<file path="src/rtl/branching_unit.sv">
// Branch-resolution stage: picks the registered next PC and the PC+PC_INC link value.
// Optional macro BRANCH_STATS_EN adds saturating taken/branch cycle counters.
module branching_unit #(
    parameter int WIDTH  = 32,
    parameter int PC_INC = 4
) (
    input  logic             clk,
    input  logic             rst_n,
    input  logic [WIDTH-1:0] pc,
    input  logic [WIDTH-1:0] read_data1,
    input  logic [WIDTH-1:0] label,
    input  logic [4:0]       fcode,
    input  logic             branch,
    input  logic             branchSrc,
    input  logic             sign,
    input  logic             zero,
    input  logic             carry,
`ifdef BRANCH_STATS_EN
    output logic [31:0]      taken_count,
    output logic [31:0]      branch_count,
`endif
    output logic [WIDTH-1:0] next_pc,
    output logic [WIDTH-1:0] writeRegData,
    output logic             taken,
    output logic             illegal
);

    localparam logic [WIDTH-1:0] PC_STEP = WIDTH'(PC_INC);

    logic [WIDTH-1:0] seq;
    logic [WIDTH-1:0] target;
    logic             cond;
    logic             take;

    logic [WIDTH-1:0] next_pc_q, next_pc_d;
    logic [WIDTH-1:0] link_q, link_d;
    logic             taken_q, taken_d;
    logic             illegal_q, illegal_d;

    always_comb begin
        seq    = pc + PC_STEP;
        target = branchSrc ? label : read_data1;
        cond   = 1'b0;
        case (fcode)
            5'd0:    cond = 1'b1;
            5'd1:    cond = carry;
            5'd2:    cond = ~carry;
            5'd3:    cond = zero;
            5'd4:    cond = sign;
            5'd5:    cond = ~zero;
            5'd6:    cond = 1'b1;
            default: cond = 1'b0;
        endcase
        take = branch & cond;

        next_pc_d = take ? target : seq;
        // Link value is always produced; only bl consumers actually write it back.
        link_d    = seq;
        taken_d   = take;
        illegal_d = branch & (fcode > 5'd6);
    end

    always_ff @(posedge clk or negedge rst_n) begin
        if (!rst_n) begin
            next_pc_q <= '0;
            link_q    <= '0;
            taken_q   <= 1'b0;
            illegal_q <= 1'b0;
        end else begin
            next_pc_q <= next_pc_d;
            link_q    <= link_d;
            taken_q   <= taken_d;
            illegal_q <= illegal_d;
        end
    end

    assign next_pc      = next_pc_q;
    assign writeRegData = link_q;
    assign taken        = taken_q;
    assign illegal      = illegal_q;

`ifdef BRANCH_STATS_EN
    logic [31:0] taken_count_q, taken_count_d;
    logic [31:0] branch_count_q, branch_count_d;

    // Both counters stick at all-ones instead of wrapping.
    always_comb begin
        taken_count_d  = taken_count_q;
        branch_count_d = branch_count_q;
        if (take && (taken_count_q != 32'hFFFF_FFFF))
            taken_count_d = taken_count_q + 32'd1;
        if (branch && (branch_count_q != 32'hFFFF_FFFF))
            branch_count_d = branch_count_q + 32'd1;
    end

    always_ff @(posedge clk or negedge rst_n) begin
        if (!rst_n) begin
            taken_count_q  <= '0;
            branch_count_q <= '0;
        end else begin
            taken_count_q  <= taken_count_d;
            branch_count_q <= branch_count_d;
        end
    end

    assign taken_count  = taken_count_q;
    assign branch_count = branch_count_q;
`endif

endmodule

</file>
<file path="config.mk">
export PLATFORM = ihp-sg13g2
export DESIGN_NAME = branching_unit
export DESIGN_NICKNAME = d
export VERILOG_FILES = /design/src/rtl/branching_unit.sv
export SDC_FILE = /design/constraint.sdc
export NUM_CORES = 1
export LEC_CHECK = 0
export BUFFER_PORTS_ARGS = -buffer_cell sg13g2_buf_2
export CAP_MARGIN = 0
export CORE_UTILIZATION = 30
export DETAILED_ROUTE_END_ITERATION = 10
export PLACE_DENSITY = 0.58
export SYNTH_ARGS = -nofsm -noshare
export SYNTH_HDL_FRONTEND = slang
export SYNTH_SLANG_ARGS = --single-unit
</file>
<file path="constraint.sdc">
create_clock -name clk -period 1.22 [get_ports clk]
set_input_delay 0.122 -clock clk [delete_from_list [all_inputs] [get_ports clk]]
set_output_delay 0.122 -clock clk [all_outputs]
set_load 0.005 [all_outputs]
</file>
; ---- After elaboration in Yosys (flattened, before gate mapping)
; Index checks and enable logic that the tools add are counted.
[word_totals]
regBits = 66
in_bits = 108
output_inout_bits = 66
elab_cells = 21
[op_classes]
add_sub_neg = 1
n_lt_le_gt_ge = 1
eq_ne = 6
muxes = 3
n_bitwise = 4
n_reduce_logical = 2
[ops]
columns = cell, count
row1 = 2-to-1 mux 32 bit, 2
row2 = "adder 32 x 3 -> 32 bit, second input constant", 1
row3 = "equality test 5 x 3 -> 1 bit, second input constant", 3
row4 = "equality test 5 x 2 -> 1 bit, second input constant", 2
row5 = case mux 1 bit (6 select lines), 1
row6 = "equality test 5 x 1 -> 1 bit, second input constant", 1
row7 = "greater-than comparator 5 x 3 -> 1 bit, second input constant", 1
row8 = logical NOT 5 bit, 1
row9 = bitwise AND 1 bit, 2
row10 = inverter 1 bit, 2
row11 = OR reduction 2 bit, 1

; ---- Depth between registers and ports, before layout
; Gate-level depths: netlist (run 1).
[depth]
word_depth = 5
mapped_depth = 7
depth_no_buf = 5

; ---- Least setup slack after synthesis (run 1)
; No wires, ideal clock.
[synth_timing]
path_type = in2reg
start = input pc[5]
end = register next_pc_q[25], in the netlist next_pc[25]
setup_ns = 0.122
arrival_ns = 0.976
t_required_ns = 1.098
setup_slack_ns = 0.122
stages = 6
path_buffers = 1
cell_sequence = nand4_1 > nor2_2 > buf_8 > nand4_1 > xnor2_1 > mux2_1
[synth_via]
elab_chain_len = 2
[synth_lines]
columns = element, line
row1 = from (decl), 9  ; input logic [WIDTH-1:0] pc,
row2 = adder 32 x 3 -> 32 bit, 41  ; seq = pc + PC_STEP;
row3 = via link_d[25], 36  ; logic [WIDTH-1:0] link_q, link_d;
row4 = 2-to-1 mux 32 bit, 56  ; next_pc_d = take ? target : seq;
row5 = via next_pc_d[25], 35  ; logic [WIDTH-1:0] next_pc_q, next_pc_d;
row6 = to (signal assigned), 70  ; next_pc_q <= next_pc_d;
row7 = to (decl), 35
; The timed path passes the listed nets, and every way through them passes these cells.

; ---- Final worst setup path (run 1)
[layout_timing]
start = input pc[16]
end = register next_pc_q[29], in the netlist next_pc[29]
; Same word-level chain as after synthesis.

==> results of run 1 <==
[report_power, final]
group | internal (mW) | switching (mW)
combinational | 0.352 | 0.217
clock | 1.02 | 0.633
sequential | 3.00 | 0.0197
total | 4.38 | 0.870
[logic make-up (layout without fill, tap and decap cells)]
group                  count (synthesis)  count (layout)  synth area share
flip-flops                            66              66            0.5846
AO/OA/AOI/OAI                          8               8           0.01411
XOR/XNOR                              29              29           0.07612
multiplexers                          60              60            0.1969
AND/OR/NAND/NOR                       60              60            0.1063
buffers and inverters                 15             281           0.02198
[layer usage]
metal / routed length (um) / global-route usage / vias to the layer above
Metal1: - / - / 1415
Metal5: 0 / 0 / -
Metal3: 5772 / 0.09921 / 8
Metal4: 51 / 0 / 0
Metal2: 8042 / 0.1675 / 1071
[stage by stage]
step,instances,power (mW)
finish,504,5.249
global route,504,5.437
CTS,503,5.299
floorplan,238,3.227
global placement,442,3.559
detailed placement,442,3.565
[critical path, cell delays in order]
cell and delay [ns]:
dlygate4sd3_1 0.35, buf_2 0.09, nand2_1 0.08, or4_1 0.23, nor4_1 0.23, xor2_1 0.16, mux2_1 0.11
[timing repair]
item | in CTS | in global routing
setup endpoints to repair | 0 | 7
setup buffers | 0 | 0
endpoints found under the hold margin | 28 | 1
gates resized for setup | 0 | 1
hold buffers | 30 | 1
[layout make-up]
class	count	share of cell area
sequential	66	0.3841
timing repair buffer	245	0.2973
multi-input combinational	157	0.2598
clock buffer	17	0.04656
clock inverter	14	0.009054
inverter	5	0.003233
[state kept, by name, indices dropped and copies added, names as in the netlist]
| signal | cells |
|---|---|
| next_pc | 32 |
| writeRegData | 32 |
| illegal | 1 |
| taken | 1 |
[cell usage in the layout (no fill, tap or decap), types with 4 or more instances in the layout]
cell           synthesis  layout
a21oi_1                4       4
and3_1                 5       5
buf_1                  6      27
buf_2                  3     178
buf_4                  0       4
buf_8                  1      22
dfrbpq_1              66      66
dlygate4sd3_1          0      31
inv_1                  5      19
mux2_1                60      60
nand2_1               12      12
nand3_1               13      13
nand4_1                7       7
nor2_1                 4       4
xnor2_1               22      22
xor2_1                 7       7
[path summary, 6_finish.rpt]
| path | start | end | slack [ns] | cells after the start |
|---|---|---|---|---|
| worst max-delay path | pc[16] | next_pc[29] | 0.06 | 7 |
| worst min-delay path | pc[24] | writeRegData[24] | 0.007 | 2 |
| max in group asynchronous | rst_n | next_pc[28] | 0.46 | 4 |
| min in group asynchronous | rst_n | writeRegData[13] | 0.35 | 2 |
==> results.txt, run 1 <==
DP Wirelength -> 11430 um
Synth area leader -> dfrbpq_1
IO Count -> 174
# H-tree levels -> 4
critical path startpoint category -> input pin
share of layout cells above drive strength 1 -> 0.4147
WP data required -> 1.43 ns
Pwr Density -> 623.6 nW/um2
placer congestion estimate -> 0.5596
dominant cells by area after synthesis -> dfrbpq_1 (58%), mux2_1 (20%), xnor2_1 (5.8%)
num tapcells -> 0
Iteration-0 DRC Markers -> 92
core box area -> 17910 um2
Sequential cell area -> 3233 um2
Initial Util -> 0.3088
Final Core Density -> 0.4700
Die H -> 170.8 um
status -> finished, violations left
Leak Pwr -> 655.3 nW
vias in the first global route -> 2801
Clk Tree Root Cell -> buf_4
TNS Setup -> 0 ns
Mapped Nets -> 346
CTS clock-pin slew for the worst setup and hold paths -> 0.03 ns
top_reg_cell synth -> dfrbpq_1
top cells by instance count after synthesis -> dfrbpq_1 (66), mux2_1 (60), xnor2_1 (22)
Final ANT Viol Nets -> 0
final instance area -> 8417 um2
Ys Warns -> 1
fin crit share -> 0.9482
Worst setup EP type -> flop
maximum root-to-sink buffer count -> 2
Worst slew margin -> 0.8958
Port-buffer cells -> 173
Synth top area share -> 0.5846
Layout area overhead -> 52.20%
highest clock rate -> 864.4 MHz
Mapped Cells -> 238
largest net degree at the start of global routing -> 17
Max Slew Vio Count -> 0
Fill cells -> 1068
DRT Wirelength -> 13870 um
layout net count -> 600
grt ovf -> 0
antenna violations before repair -> 0
sequential-to-total area share from yosys stat -> 0.5846
library cells used by synthesis -> 25
Synth Cell Area -> 5530 um2
PnR worst setup slack -> 0.06319 ns
cell row count -> 35
final hold vios -> 0
max-fanout violation count -> 1
critical path arrival -> 1.37 ns
die area -> 29160 um2
Worst Hold Class -> in -> reg
Setup CP Type -> in -> reg
final setup fails -> 0
RSZ-0062 raised after global routing -> true
Placed Area -> 7432 um2
CTS tree -> built
most frequent cell after synthesis -> dfrbpq_1
CTS Buf Count -> 17
All-Layer GR Usage -> 0.06486
fin crit period -> 1.157 ns
pre-CTS setup slack -> -0.1029 ns
crit-path max FO -> 3
Pre-antenna DRT Iters -> 4
die width -> 170.8 um
Vias/cell -> 4.948
max_cap viols -> 0
area of the multi-input gates -> 2186 um2
Hold WS -> 0.007423 ns
flops & latches, synth -> 66
global-route wire length before repair -> 20270 um
DR DRC count -> 0
transition time of the tightest slew-check pin -> 0.2613 ns
wire per inst -> 27.51 um
antenna diode count -> 0
failing checks -> max-fanout violations
Num Clock Sinks -> 66
vias -> 2494
IR Drop Worst-Case VDD -> 5.392 mV
Avg Cell Area, Syn -> 23.24 um2
Power figures use the tool's default switching activity.
==> inputs of run 2 (changes only) <==
Settings changed: ABC_AREA from default to 1.
==> run 2 against run 1 <==
- the flow finishes with violations (max-fanout violations, negative setup slack)
- sequential cell count stayed put
- core utilization is 1.5 points higher
- final area is 2.5% higher
- global-route usage is 0.83 points higher
- count of clock-buffer cells in the layout stayed put
- die area is 1.2% lower
- synthesized cell count is 32% higher
- largest cell class unchanged
- largest power group unchanged
==> results.txt, run 2 <==
DR DRC count -> 0
core box area -> 17780 um2
antenna diode count -> 0
CTS Buf Count -> 17
Final ANT Viol Nets -> 0
antenna violations before repair -> 0
wire per inst -> 24.25 um
IO Count -> 174
layout net count -> 721
Mapped Cells -> 314
All-Layer GR Usage -> 0.07316
num tapcells -> 0
dominant cells by area after synthesis -> dfrbpq_1 (59%), o21ai_1 (7.2%), a21oi_1 (5.2%)
transition time of the tightest slew-check pin -> 0.2165 ns
library cells used by synthesis -> 19
Ys Warns -> 1
largest net degree at the start of global routing -> 17
sequential-to-total area share from yosys stat -> 0.5940
Avg Cell Area, Syn -> 17.34 um2
share of layout cells above drive strength 1 -> 0.3648
placer congestion estimate -> 0.5958
flops & latches, synth -> 66
Worst setup EP type -> flop
top cells by instance count after synthesis -> dfrbpq_1 (66), o21ai_1 (43), nand2_1 (38)
Mapped Nets -> 422
die width -> 169.7 um
pre-CTS setup slack -> -0.9303 ns
PnR worst setup slack -> -0.5812 ns
DP Wirelength -> 12000 um
global-route wire length before repair -> 23000 um
highest clock rate -> 555.2 MHz
max-fanout violation count -> 1
vias in the first global route -> 3319
Synth Cell Area -> 5443 um2
Leak Pwr -> 634.2 nW
IR Drop Worst-Case VDD -> 5.865 mV
final setup fails -> 28
Pre-antenna DRT Iters -> 4
most frequent cells in the layout -> buf_2 (182), buf_1 (85), dfrbpq_1 (66)
Max Slew Vio Count -> 0
Layout area overhead -> 58.57%
failing checks -> max-fanout violations, negative setup slack
# H-tree levels -> 4
WL Metal2 -> 8218 um
critical path arrival -> 2.00 ns
Vias/cell -> 4.915
Die H -> 169.7 um
status -> finished, violations left
commonest non-fill, non-tap cell in the layout -> buf_2
Synth area leader -> dfrbpq_1
final hold vios -> 0
Pwr Density -> 613.2 nW/um2
most frequent cell after synthesis -> dfrbpq_1
vias -> 3072
Num Clock Sinks -> 66
grt ovf -> 0
fin crit share -> 1.476
die area -> 28800 um2
max_cap viols -> 0
Worst Hold Class -> in -> reg
Initial Util -> 0.3061
top_reg_cell synth -> dfrbpq_1
Metal4 WL post-DR -> 262 um
Clk Tree Root Cell -> buf_4
WL Metal3 -> 6673 um
Setup CP Type -> in -> reg
Worst slew margin -> 0.9136
Port-buffer cells -> 173
crit-path max FO -> 2
RSZ-0062 raised after global routing -> true
CTS tree -> built
Hold WS -> 0.009098 ns
maximum root-to-sink buffer count -> 2
Iteration-0 DRC Markers -> 105
WP data required -> 1.41 ns
critical path startpoint category -> input pin
DRT Wirelength -> 15150 um
fin crit period -> 1.801 ns
cell row count -> 35
Synth top area share -> 0.5940
CTS clock-pin slew for the worst setup and hold paths -> 0.03 ns
==> run 2: cell count changes after synthesis, sizes merged, moves of 16 or more <==
cell    delta
a21oi     +27
o21ai     +40
inv       +16
nand2b    +18
mux2      -60
nand2     +27
nor2b     +28
==> run 2: critical path, stage by stage <==
cell and delay [ns]:
buf_8 0.06, inv_4 0.03, buf_2 0.06, buf_1 0.06, buf_1 0.07, buf_1 0.07, buf_1 0.07, buf_1 0.07
buf_1 0.06, buf_1 0.07, buf_1 0.07, buf_1 0.06, buf_1 0.06, buf_1 0.07, buf_1 0.07, buf_1 0.07
buf_1 0.07, buf_1 0.06, buf_1 0.06, buf_1 0.06, buf_1 0.07, buf_1 0.08, buf_1 0.07, buf_1 0.07
o21ai_1 0.09, nor2b_2 0.14, nand2_2 0.05, o21ai_1 0.04
==> run 2: kinds of logic after synthesis <==
logic type | synth area share
and+or+nand+nor | 0.1983
AOI/OAI and AO/OA | 0.1253
DFF | 0.5940
buffers and inverters | 0.03967
xor gates and xnor gates | 0.04267
==> run 2: routing by layer <==
layer | GRT usage | vias to the layer above | part of all wire
Metal5 | 0 | - | 0
Metal4 | 0.004430 | 0 | 0.017
Metal3 | 0.1145 | 31 | 0.44
Metal2 | 0.1813 | 1335 | 0.54
Metal1 | - | 1706 | -
==> run 2: cell type report <==
cell class	instances	area, um2
clock buffer	17	391.9
clock inverter	14	76.20
fill	1059	9150
inverter	21	127.0
multi-input combinational	213	2023
sequential	66	3233
timing repair buffer	294	2780
==> run 2: path summary, 6_finish.rpt <==
path / from / end / slack, ns / cells past startpoint
worst max-delay path: pc[4] / next_pc[5] / -0.58 / 28
worst min-delay path: pc[20] / writeRegData[21] / 0.009 / 3
max in group asynchronous: rst_n / writeRegData[29] / 0.79 / 3
min in group asynchronous: rst_n / writeRegData[22] / 0.03 / 1
==> run 2: stage by stage <==
step / TNS, ns / area, um2 / std cells / util / power [mW]
global placement: -16.88 / 7503 / 539 / 0.4219 / 3.602
CTS: -8.878 / 8622 / 632 / 0.4849 / 5.331
floorplan: -20.97 / 5443 / 314 / - / 3.242
global route: -13.52 / 8631 / 625 / 0.4854 / 5.523
finish: -8.705 / 8631 / 625 / 0.4854 / 5.293
detailed placement: -19.77 / 7503 / 539 / 0.4219 / 3.610
==> run 2: report_power, final <==
group          internal [mW]  switching (mW)  total [mW]
sequential              3.02          0.0237        3.05
clock                   1.02           0.620        1.64
combinational          0.337           0.269       0.606
total                   4.38           0.912        5.29
==> run 2: what timing repair did <==
item	4_1_cts	5_1_grt
pin swaps	4	8
setup endpoints to repair	26	33
endpoints found under the hold margin	15	1
gates resized for setup	10	13
hold buffers	13	1
setup buffers	49	10
==> inputs of run 3 (changes only) <==
Settings changed: CORE_UTILIZATION 30 to 35, HOLD_SLACK_MARGIN from default to 0.15, PLACE_DENSITY 0.58 to 0.66, SETUP_SLACK_MARGIN from default to 0.05.
==> run 3 against run 2 <==
- the run still ends with max-fanout violations, negative setup slack unresolved
- hold slack lost 0.0016 ns
- sequential share of layout area shrank 5.9 points
- via count grew 17%
- sequential cell count is the same
- global-route usage grew 2.1 points
- first-iteration DRC count grew 110%
- sequential power is essentially flat
- non-clock buffer count grew 111
==> results.txt, run 3 (synthesis results as in run 2) <==
critical path startpoint category -> input pin
critical path arrival -> 2.09 ns
IO Count -> 174
cell row count -> 32
Vias/cell -> 4.886
Port-buffer cells -> 173
most frequent cells in the layout -> buf_2 (190), buf_1 (104), dlygate4sd3_1 (99)
Iteration-0 DRC Markers -> 216
Crit path depth -> 28
CP endpoint -> next_pc[5]
IR Drop Worst-Case VDD -> 13.45 mV
Sequential cell area -> 3233 um2
fin crit share -> 1.559
Worst Hold Class -> in -> reg
commonest non-fill, non-tap cell in the layout -> buf_2
status -> finished, violations left
CTS clock-pin slew for the worst setup and hold paths -> 0.03 ns
CTS Buf Count -> 17
Num Clock Sinks -> 66
WP data required -> 1.41 ns
CP max stage delay -> 0.15 ns
antenna diode count -> 0
max-fanout violation count -> 1
Metal4 WL post-DR -> 1204 um
Initial Util -> 0.3620
# H-tree levels -> 4
core box area -> 15040 um2
largest net degree at the start of global routing -> 17
crit-path max FO -> 2
placer congestion estimate -> 0.5852
Worst slew margin -> 0.9004
final hold vios -> 0
Worst setup EP type -> flop
Setup CP Type -> in -> reg
Pre-antenna DRT Iters -> 4
vias in the first global route -> 3799
Clk Tree Root Cell -> buf_4
antenna violations before repair -> 0
layout net count -> 832
WL Metal2 -> 9578 um
cell mode on critical path -> buf_1
RSZ-0062 raised after global routing -> true
CP delay by family, top -> buffers and inverters
num tapcells -> 0
Die H -> 159.7 um
slowest stage cell on the critical path -> nor2b_2
final setup fails -> 36
grt ovf -> 0
vias -> 3596
wire per inst -> 24.16 um
Leak Pwr -> 397.8 nW
CTS tree -> built
global-route wire length before repair -> 26840 um
highest clock rate -> 525.6 MHz
Layout area overhead -> 88.23%
Pwr Density -> 539.1 nW/um2
DR DRC count -> 0
All-Layer GR Usage -> 0.09370
fin crit period -> 1.902 ns
die width -> 159.7 um
max_cap viols -> 0
share of layout cells above drive strength 1 -> 0.3288
Final ANT Viol Nets -> 0
Final Core Density -> 0.6813
die area -> 25510 um2
Max Slew Vio Count -> 0
DRT Wirelength -> 17780 um
DP Wirelength -> 11730 um
Fill cells -> 727
failing checks -> max-fanout violations, negative setup slack
PnR worst setup slack -> -0.6824 ns
CP Launch Point -> pc[2]
area of the multi-input gates -> 2052 um2
WL Metal3 -> 6999 um
transition time of the tightest slew-check pin -> 0.2496 ns
crit path buf inv count -> 23
Final Total Pwr -> 5.524 mW
hold buffer count at CTS -> 103
maximum root-to-sink buffer count -> 2
==> run 3: cell types whose count changed in the layout (fill, tap and decap cells not counted), sizes merged <==
cell,delta
buf,+25
dlygate4sd3,+85
dlygate4sd2,+1
==> run 3: per-layer routing <==
| metal | GRT usage | part of all wire |
|---|---|---|
| Metal4 | 0.01030 | 0.068 |
| Metal2 | 0.2519 | 0.54 |
| Metal3 | 0.1291 | 0.39 |
| Metal5 | 0 | 0 |
==> run 3: metrics by stage <==
step / worst slack (ns) / instance area, um2 / hold slack (ns) / instances / TNS [ns]
2_1_floorplan: -1.061 / 5443 / 0.1542 / 314 / -20.97
3_3_place_gp: -0.7922 / 7483 / 0.2217 / 546 / -16.82
3_5_place_dp: -0.9575 / 7483 / 0.2224 / 546 / -21.04
4_1_cts: -0.5588 / 10140 / -0.004839 / 738 / -13.19
5_1_grt: -0.8345 / 10250 / -0.01031 / 736 / -18.64
6_report: -0.6824 / 10250 / 0.007525 / 736 / -14.69
==> run 3: where the power goes <==
group / switching, mW / internal [mW]
Clock: 0.634 / 1.02
Combinational: 0.308 / 0.513
Sequential: 0.0267 / 3.02
Total: 0.969 / 4.55
==> run 3: final cells by class <==
cell class / instances / share of cell area
clock buffers: 17 / 0.03825
clock inverters: 14 / 0.007438
inverters: 21 / 0.01169
multi-input cells: 213 / 0.2003
flip-flops and latches: 66 / 0.3156
repair buffers: 405 / 0.4268
==> run 3: how the worst min path moves through the flow <==
stage	startpoint	end	slack [ns]	cells past startpoint
6_report	pc[27]	writeRegData[27]	0.008	2
5_1_grt	pc[27]	writeRegData[27]	-0.01	2
4_1_cts	pc[27]	writeRegData[27]	-0.005	2
3_5_place_dp	pc[0]	writeRegData[0]	0.22	1
3_3_place_gp	pc[1]	writeRegData[1]	0.22	1
2_1_floorplan	pc[0]	writeRegData[0]	0.15	0
==> run 3: timing repair <==
item | CTS | global route
resized for setup | 12 | 33
endpoints found under the hold margin | 71 | 9
setup buffers | 58 | 40
pin swaps | 2 | 14
setup endpoints to repair | 31 | 46
